File: src/rtl/decode_buffer_if.sv
// Fetch-side and issue-side signal bundle for decode_buffer.
// master = fetch/issue environment, slave = the buffer itself.
interface decode_buffer_if #(
  parameter int FETCH_W = 2,
  parameter int ISSUE_W = 2
);
  localparam int DW = $clog2(ISSUE_W + 1);

  logic                      flush;
  logic                      in_valid;
  logic                      in_ready;
  logic [FETCH_W-1:0][31:0]  in_instr;
  logic [FETCH_W-1:0]        in_mask;
  logic [63:0]               in_pc;
  logic [ISSUE_W-1:0]        out_valid;
  logic [ISSUE_W-1:0][31:0]  out_instr;
  logic [ISSUE_W-1:0][63:0]  out_pc;
  logic [ISSUE_W-1:0][2:0]   out_class;
  logic [ISSUE_W-1:0]        out_illegal;
  logic [DW-1:0]             out_deq;

  modport master (
    output flush, in_valid, in_instr, in_mask, in_pc, out_deq,
    input  in_ready, out_valid, out_instr, out_pc, out_class, out_illegal
  );

  modport slave (
    input  flush, in_valid, in_instr, in_mask, in_pc, out_deq,
    output in_ready, out_valid, out_instr, out_pc, out_class, out_illegal
  );
endinterface

File: src/rtl/decode_buffer.sv
// Circular instruction queue between fetch and issue; predecodes class and
// RV64IM+Zicsr legality at enqueue and presents the oldest ISSUE_W entries.
module decode_buffer #(
  parameter int FETCH_W = 2,
  parameter int ISSUE_W = 2,
  parameter int DEPTH   = 8
) (
  input  logic           clk,
  input  logic           reset,
  decode_buffer_if.slave bus
);
  localparam int PW = $clog2(DEPTH);
  localparam int CW = PW + 1;

  localparam logic [6:0] OP_OP     = 7'b0110011;
  localparam logic [6:0] OP_OP32   = 7'b0111011;
  localparam logic [6:0] OP_IMM    = 7'b0010011;
  localparam logic [6:0] OP_IMM32  = 7'b0011011;
  localparam logic [6:0] OP_LUI    = 7'b0110111;
  localparam logic [6:0] OP_AUIPC  = 7'b0010111;
  localparam logic [6:0] OP_JAL    = 7'b1101111;
  localparam logic [6:0] OP_JALR   = 7'b1100111;
  localparam logic [6:0] OP_BRANCH = 7'b1100011;
  localparam logic [6:0] OP_LOAD   = 7'b0000011;
  localparam logic [6:0] OP_STORE  = 7'b0100011;
  localparam logic [6:0] OP_MISC   = 7'b0001111;
  localparam logic [6:0] OP_SYSTEM = 7'b1110011;

  typedef struct packed {
    logic [31:0] instr;
    logic [63:0] pc;
    logic [2:0]  cls;
    logic        ill;
  } entry_t;

  entry_t         r_mem [DEPTH];
  logic [PW-1:0]  r_head, r_tail;
  logic [CW-1:0]  r_count;

  logic [CW-1:0]  w_free, w_cnt, w_nenq, w_ndeq, w_deq_req;
  logic           w_ready, w_push;
  logic [PW-1:0]  w_slot [FETCH_W];
  entry_t         w_new  [FETCH_W];
  logic [PW-1:0]  w_ridx [ISSUE_W];

  function automatic logic [2:0] f_class(input logic [31:0] i);
    logic [2:0] c;
    c = 3'd0;
    if ((i[6:0] == OP_OP || i[6:0] == OP_OP32) && i[31:25] == 7'b0000001) c = 3'd5;
    else begin
      case (i[6:0])
        OP_BRANCH:        c = 3'd1;
        OP_JAL, OP_JALR:  c = 3'd2;
        OP_LOAD:          c = 3'd3;
        OP_STORE:         c = 3'd4;
        OP_SYSTEM:        c = 3'd6;
        OP_MISC:          c = 3'd7;
        default:          c = 3'd0;
      endcase
    end
    return c;
  endfunction

  function automatic logic f_illegal(input logic [31:0] i);
    logic       bad;
    logic [2:0] f3;
    logic [6:0] f7;
    logic [5:0] f6;
    bad = 1'b0;
    f3  = i[14:12];
    f7  = i[31:25];
    f6  = i[31:26];
    case (i[6:0])
      OP_OP, OP_OP32: begin
        if (!(f7 inside {7'h00, 7'h20, 7'h01})) bad = 1'b1;
        if (f7 == 7'h20 && !(f3 inside {3'd0, 3'd5})) bad = 1'b1;
        if (i[6:0] == OP_OP32 && (f3 inside {3'd2, 3'd3, 3'd4, 3'd6, 3'd7}) && f7 != 7'h01) bad = 1'b1;
      end
      OP_IMM: begin
        if (f3 == 3'd1 && f6 != 6'h00) bad = 1'b1;
        if (f3 == 3'd5 && !(f6 inside {6'h00, 6'h10})) bad = 1'b1;
      end
      OP_IMM32: begin
        if (!(f3 inside {3'd0, 3'd1, 3'd5})) bad = 1'b1;
        if (f3 == 3'd1 && f7 != 7'h00) bad = 1'b1;
        if (f3 == 3'd5 && !(f7 inside {7'h00, 7'h20})) bad = 1'b1;
      end
      OP_LUI, OP_AUIPC, OP_JAL, OP_MISC: bad = 1'b0;
      OP_JALR:   bad = (f3 != 3'd0);
      OP_BRANCH: bad = (f3 inside {3'd2, 3'd3});
      OP_LOAD:   bad = (f3 == 3'd7);
      OP_STORE:  bad = (f3 > 3'd3);
      OP_SYSTEM: begin
        if (f3 == 3'd4) bad = 1'b1;
        if (f3 == 3'd0 && !(i inside {32'h0000_0073, 32'h0010_0073, 32'h3020_0073, 32'h1050_0073}))
          bad = 1'b1;
      end
      default:   bad = 1'b1;
    endcase
    return bad;
  endfunction

  always_comb begin
    w_free    = CW'(DEPTH) - r_count;
    w_ready   = !reset && (w_free >= CW'(FETCH_W));
    w_push    = bus.in_valid && w_ready && !bus.flush;
    w_deq_req = CW'(bus.out_deq);
    w_ndeq    = (w_deq_req > r_count) ? r_count : w_deq_req;
  end

  // Compaction: each set lane lands at tail + (number of set lanes below it).
  always_comb begin
    w_cnt = '0;
    for (int unsigned k = 0; k < FETCH_W; k++) begin
      w_slot[k]       = r_tail + w_cnt[PW-1:0];
      w_new[k].instr  = bus.in_instr[k];
      w_new[k].pc     = bus.in_pc + (64'(k) << 2);
      w_new[k].cls    = f_class(bus.in_instr[k]);
      w_new[k].ill    = f_illegal(bus.in_instr[k]);
      if (bus.in_mask[k]) w_cnt = w_cnt + CW'(1);
    end
    w_nenq = w_push ? w_cnt : '0;
  end

  assign bus.in_ready = w_ready;

  always_ff @(posedge clk) begin
    if (reset || bus.flush) begin
      r_head  <= '0;
      r_tail  <= '0;
      r_count <= '0;
    end else begin
      r_tail  <= r_tail + w_nenq[PW-1:0];
      r_head  <= r_head + w_ndeq[PW-1:0];
      r_count <= r_count + w_nenq - w_ndeq;
    end
  end

  always_ff @(posedge clk) begin
    if (w_push) begin
      for (int unsigned k = 0; k < FETCH_W; k++)
        if (bus.in_mask[k]) r_mem[w_slot[k]] <= w_new[k];
    end
  end

  always_ff @(posedge clk) begin
    if (!reset) assert (w_deq_req <= r_count);
  end

  always_comb begin
    bus.out_valid   = '0;
    bus.out_instr   = '0;
    bus.out_pc      = '0;
    bus.out_class   = '0;
    bus.out_illegal = '0;
    for (int unsigned i = 0; i < ISSUE_W; i++) begin
      w_ridx[i] = r_head + PW'(i);
      if (!reset && (r_count > CW'(i))) begin
        bus.out_valid[i]   = 1'b1;
        bus.out_instr[i]   = r_mem[w_ridx[i]].instr;
        bus.out_pc[i]      = r_mem[w_ridx[i]].pc;
        bus.out_class[i]   = r_mem[w_ridx[i]].cls;
        bus.out_illegal[i] = r_mem[w_ridx[i]].ill;
      end
    end
  end
endmodule
File: src/flat_wrapper.sv
// flat-port wrapper written by rule: the top's interface ports become plain ports
module decode_buffer_flat 
#(
  parameter int FETCH_W = 2,
  parameter int ISSUE_W = 2,
  parameter int DEPTH   = 8
)
  (clk, reset, bus_flush, bus_in_valid, bus_in_instr, bus_in_mask, bus_in_pc, bus_out_deq, bus_in_ready, bus_out_valid, bus_out_instr, bus_out_pc, bus_out_class, bus_out_illegal);
  decode_buffer_if #(.FETCH_W(FETCH_W), .ISSUE_W(ISSUE_W)) bus_i ();
  input  logic clk;
  input  logic reset;
  input wire logic [$bits(bus_i.flush)-1:0] bus_flush;
  input wire logic [$bits(bus_i.in_valid)-1:0] bus_in_valid;
  input wire logic [$bits(bus_i.in_instr)-1:0] bus_in_instr;
  input wire logic [$bits(bus_i.in_mask)-1:0] bus_in_mask;
  input wire logic [$bits(bus_i.in_pc)-1:0] bus_in_pc;
  input wire logic [$bits(bus_i.out_deq)-1:0] bus_out_deq;
  output wire logic [$bits(bus_i.in_ready)-1:0] bus_in_ready;
  output wire logic [$bits(bus_i.out_valid)-1:0] bus_out_valid;
  output wire logic [$bits(bus_i.out_instr)-1:0] bus_out_instr;
  output wire logic [$bits(bus_i.out_pc)-1:0] bus_out_pc;
  output wire logic [$bits(bus_i.out_class)-1:0] bus_out_class;
  output wire logic [$bits(bus_i.out_illegal)-1:0] bus_out_illegal;
  assign bus_i.flush = bus_flush;
  assign bus_i.in_valid = bus_in_valid;
  assign bus_i.in_instr = bus_in_instr;
  assign bus_i.in_mask = bus_in_mask;
  assign bus_i.in_pc = bus_in_pc;
  assign bus_i.out_deq = bus_out_deq;
  assign bus_in_ready = bus_i.in_ready;
  assign bus_out_valid = bus_i.out_valid;
  assign bus_out_instr = bus_i.out_instr;
  assign bus_out_pc = bus_i.out_pc;
  assign bus_out_class = bus_i.out_class;
  assign bus_out_illegal = bus_i.out_illegal;
  decode_buffer #(.FETCH_W(FETCH_W), .ISSUE_W(ISSUE_W), .DEPTH(DEPTH)) u_core (.clk(clk), .reset(reset), .bus(bus_i));
endmodule
File: config.mk
export PLATFORM = asap7
export DESIGN_NAME = decode_buffer_flat
export DESIGN_NICKNAME = d
export VERILOG_FILES = /design/src/rtl/decode_buffer_if.sv /design/src/rtl/decode_buffer.sv /design/src/flat_wrapper.sv
export SDC_FILE = /design/constraint.sdc
export NUM_CORES = 2
export LEC_CHECK = 0
export ABC_CLOCK_PERIOD_IN_PS = 420
export BUFFER_PORTS_ARGS = -buffer_cell BUFx2_ASAP7_75t_R
export CORE_ASPECT_RATIO = 0.5
export CORE_MARGIN = 1
export CORE_UTILIZATION = 56
export CORNER = BC
export DETAILED_ROUTE_END_ITERATION = 10
export GPL_TIMING_DRIVEN = 0
export HOLD_SLACK_MARGIN = 3.0
export PLACE_DENSITY = 0.79
export SYNTH_ARGS = -nofsm -noshare
export SYNTH_HDL_FRONTEND = slang
export SYNTH_SLANG_ARGS = --single-unit
File: constraint.sdc
# times in ps, capacitances in fF
create_clock -name clk -period 420 [get_ports clk]
set_clock_uncertainty 20 [all_clocks]
set_input_delay 105 -clock clk [delete_from_list [all_inputs] [get_ports clk]]
set_output_delay 105 -clock clk [all_outputs]
set_load 2 [all_outputs]
==> summary.md <==
| Metric | Value |
|---|---|
| Outcome | finished with violations |
| Seq/Total Area, Yosys | 30.4% |
| Min Hold Slack | 15.7 ps |
| Die Y | 28.3 um |
| Main combinational cell family by area after synthesis | compound AO/OA/AOI/OAI gates |
| Yosys reg bits | 810 |
| Post-synthesis adder-cell area fraction | 0.139% |
| Critical path startpoint category | flip-flop |
| CTS Buffer Depth | 3 |
| Combinational power share | 43.9% |
| FF-to-FF path depth | 14 |
| IO Pins | 339 |
| Clock latency on the worst-skew pair | 75 ps |
| Sw power | 4000 uW |
| Worst reg2reg endpoint | u_core.r_mem[3][32] |
| RePlAce Congestion | 0.808 |
| Measured slew at the worst slew-check pin | 153 ps |
| # rows | 97 |
| Final setup fails | 240 |
| DPL Wire Length | 28.9 mm |
| Share of synthesized registers carrying an async set or reset | 0% |
| Xor and xnor area share after synthesis | 1.29% |
| N_diodes | 0 |
| R2r setup slk | -14 ps |
| Fin cells | 7,239 |
| Simple logic cell fraction of the synthesized area | 17.4% |
| Root Driver | BUFx16f |
| CP peak stage delay | 42 ps |
| Maximum vdd drop | 5750 uV |
| Die area | 0.00155 mm^2 |
| First-pass GRT wire length | 50.8 mm |
| Cells along the critical path | BUFx6f > INVx4 > AND3x2 > OR2x6 > BUFx4f > BUFx4f > AOI211x1 > BUFx2 |
| Max_cap viols | 0 |
| Sw Share | 34.5% |
| Share of the synthesized area in the top cell type | 30.4% |
| P_leak | 0.654 uW |
| Failing checks | setup timing |
| Synth cell types | 45 |
| Arrival time worst endpoint | 324 ps |
| Share of post-route cells with drive strength above 1 | 35.0% |
| Util after Layout | 62.2% |
| CP endpoint kind | primary output |
| Register area | 236 um^2 |
| Slew margin rel. | 52.1% |
| Most common cell in the synthesized netlist | AO21x1 |
| Reg2reg start | u_core.r_count[2] |
| Die Wd | 54.6 um |
| Power Dens Cells | 13,500 mW/mm^2 |
| H-tree Lvls | 2 |
| Hold Crit Class | flip-flop to flip-flop |
| Total Nets Final | 7,058 |
| Antenna Nets Post-Route | 0 |
| Placed cell area | 808 um^2 |
| Seq pwr share | 33.0% |
| Predominant post-synthesis flop cell | DFFHQNx1 |
| Post-layout minimum cycle time | 449 ps |
| Via density | 11.6 |
| Worst Setup Slack, final | -28.8 ps |
| CP max-delay cell | DFFHQNx1 |
| WP data required | 295 ps |
| Total grt overflow | 0 |
| Reg clk slew, reported paths | 17 ps |
| Yosys top cell by area | DFFHQNx1 |
| Largest net degree at the start of global routing | 29 |
| Fin. Hold Viols | 0 |
| CTS tree | built |
| Area of the multi-input gates | 459 um^2 |
| Overall power | 11,600 uW |
| Routed length per placed instance | 5.57 um |
| Pins Over Slew Limit | 0 |
| Placeable core area | 0.00138 mm^2 |
| Hold Startpoint | u_core.r_mem[3][78] |
| Clock group share of total power | 23.1% |
| CP Max Fanout | 10 |
| Port Buffers | 318 |
| CTS Sinks | 810 |
| Placed cell count | 7,111 |
| Mapped Cells | 6,500 |
| Compound-Gate Fraction of Synth Area | 40.1% |
| Drt first pass iters | 7 |
| Area contributors post-synth | DFFHQNx1 30%, AO21x1 11%, OA211x2 8.6%, AO22x1 6.4%, BUFx2 6.3% |
| Average cell area after synthesis | 0.119 um^2 |
| Inserted Clock Buffers | 40 |
| Fillers | 7,080 |
| Post-synthesis net count | 6,640 |
| DRT Wirelength | 40.3 mm |
| Initial core utilization | 56.3% |
| Vias in the first global route | 66,500 |
| Residual DRC | 0 |
| Setup CP Type | flip-flop to primary output |
| GRT Total Usage | 29.2% |
| Worst Hold End | u_core.r_mem[3][78] |
| RSZ-0062 raised after global routing | yes |
| Vias | 84,200 |
| Synth warn | 1 |
| Fmax | 2.23 GHz |
| Most common library cells after synthesis | 991 x AO21x1, 810 x DFFHQNx1, 670 x BUFx2 |
| Post-Syn Area | 776 um^2 |
| WHS Path Cells | 1 |
| Final instance area | 857 um^2 |
| DR iter-0 viols | 3,691 |
| Fin crit share | 107% |
| Area Overhead vs Synth | 10.5% |
| Critical path's most frequent cell | BUFx4f |
| Internal Power | 7610 uW |
==> placed cells by master, fill, tap and decap left out, types with 178 or more instances in the layout <==
| cell type | netlist | routed |
|---|---|---|
| OR3x1 | 199 | 199 |
| NAND2x1 | 432 | 430 |
| INVx1 | 635 | 630 |
| BUFx2 | 670 | 712 |
| AO221x1 | 236 | 236 |
| AO21x1 | 991 | 988 |
| DFFHQNx1 | 810 | 808 |
| BUFx3 | 38 | 178 |
| OA211x2 | 569 | 569 |
| NOR2x1 | 350 | 344 |
| OA21x2 | 197 | 197 |
| AO22x1 | 378 | 370 |
==> worst max path at each step <==
stage	from	end	slack [ps]	cells past startpoint
after floorplan	reset	u_core.r_count[3]	1	15
after global placement	reset	u_core.r_mem[3][54]	-91	16
after detailed placement	reset	u_core.r_mem[3][50]	-90	16
after CTS	u_core.r_head[1]	bus_out_pc[124]	-25	10
after global routing	u_core.r_head[1]	bus_out_pc[36]	-27	10
final	u_core.r_head[1]	bus_out_instr[63]	-29	8
==> timing repair <==
item / 4_1_cts / 5_1_grt
pin swaps: 7 / 45
cloned: 3 / 18
setup endpoints to repair: 280 / 289
gates resized for setup: 427 / 261
setup buffers: 17 / 20
hold buffers: 0 / 0
==> flip-flops by register name, indices dropped and copies added (netlist names) <==
| signal | cells |
|---|---|
| u_core.r_tail | 3 |
| u_core.r_count | 4 |
| u_core.r_head | 3 |
| u_core.r_mem | 800 |
==> worst max-delay path: cells and delay by family (launching register included) <==
family	cells	cell delay (ps)
buf+inv	5	102
flops	1	42
simple gates	2	57
compound gates	1	24
==> metal layers <==
metal | global-route usage (%) | up-vias | routed length (um) | share of wire, %
M7 | 0.326 | - | 113 | 0.28
M6 | 2.97 | 93 | 1410 | 3.5
M5 | 15.4 | 1077 | 4040 | 10
M4 | 27.9 | 4210 | 10800 | 27
M3 | 49.0 | 13700 | 15200 | 38
M2 | 52.2 | 40800 | 8750 | 22
M1 | - | 24200 | - | -
==> cells by family after synthesis <==
| kind of cell | after synthesis |
|---|---|
| AOI/OAI and AO/OA | 2757 |
| and+or+nand+nor | 1507 |
| buffers and inverters | 1358 |
| DFF | 810 |
| xor gates and xnor gates | 62 |
| adders and majority gates | 6 |
==> cell type report <==
| type | count | area share [%] |
|---|---|---|
| timing repair buffer | 376 | 3.70 |
| buffer | 723 | 8.39 |
| multi-input combinational | 4332 | 53.5 |
| clock inverter | 12 | 0.156 |
| tap | 293 | 0.997 |
| inverter | 635 | 3.25 |
| clock buffer | 58 | 2.45 |
| sequential | 810 | 27.6 |
==> through the flow <==
stage,setup slack (ps),TNS (ps)
global placement,-90.9,-7344
floorplan,1.37,0
global route,-27.4,-3832
CTS,-24.8,-3454
detailed placement,-90.3,-7654
finish,-28.8,-4101
==> power groups by stage <==
stage	logic [uW]	clock network, uW	registers [uW]
4_1_cts	4650	2600	3830
3_5_place_dp	4460	0	3930
2_1_floorplan	3460	0	3890
3_3_place_gp	4420	0	3930
6_report	5090	2680	3840
5_1_grt	5050	2680	3850
Note: power is estimated with default switching activity, not from simulation.
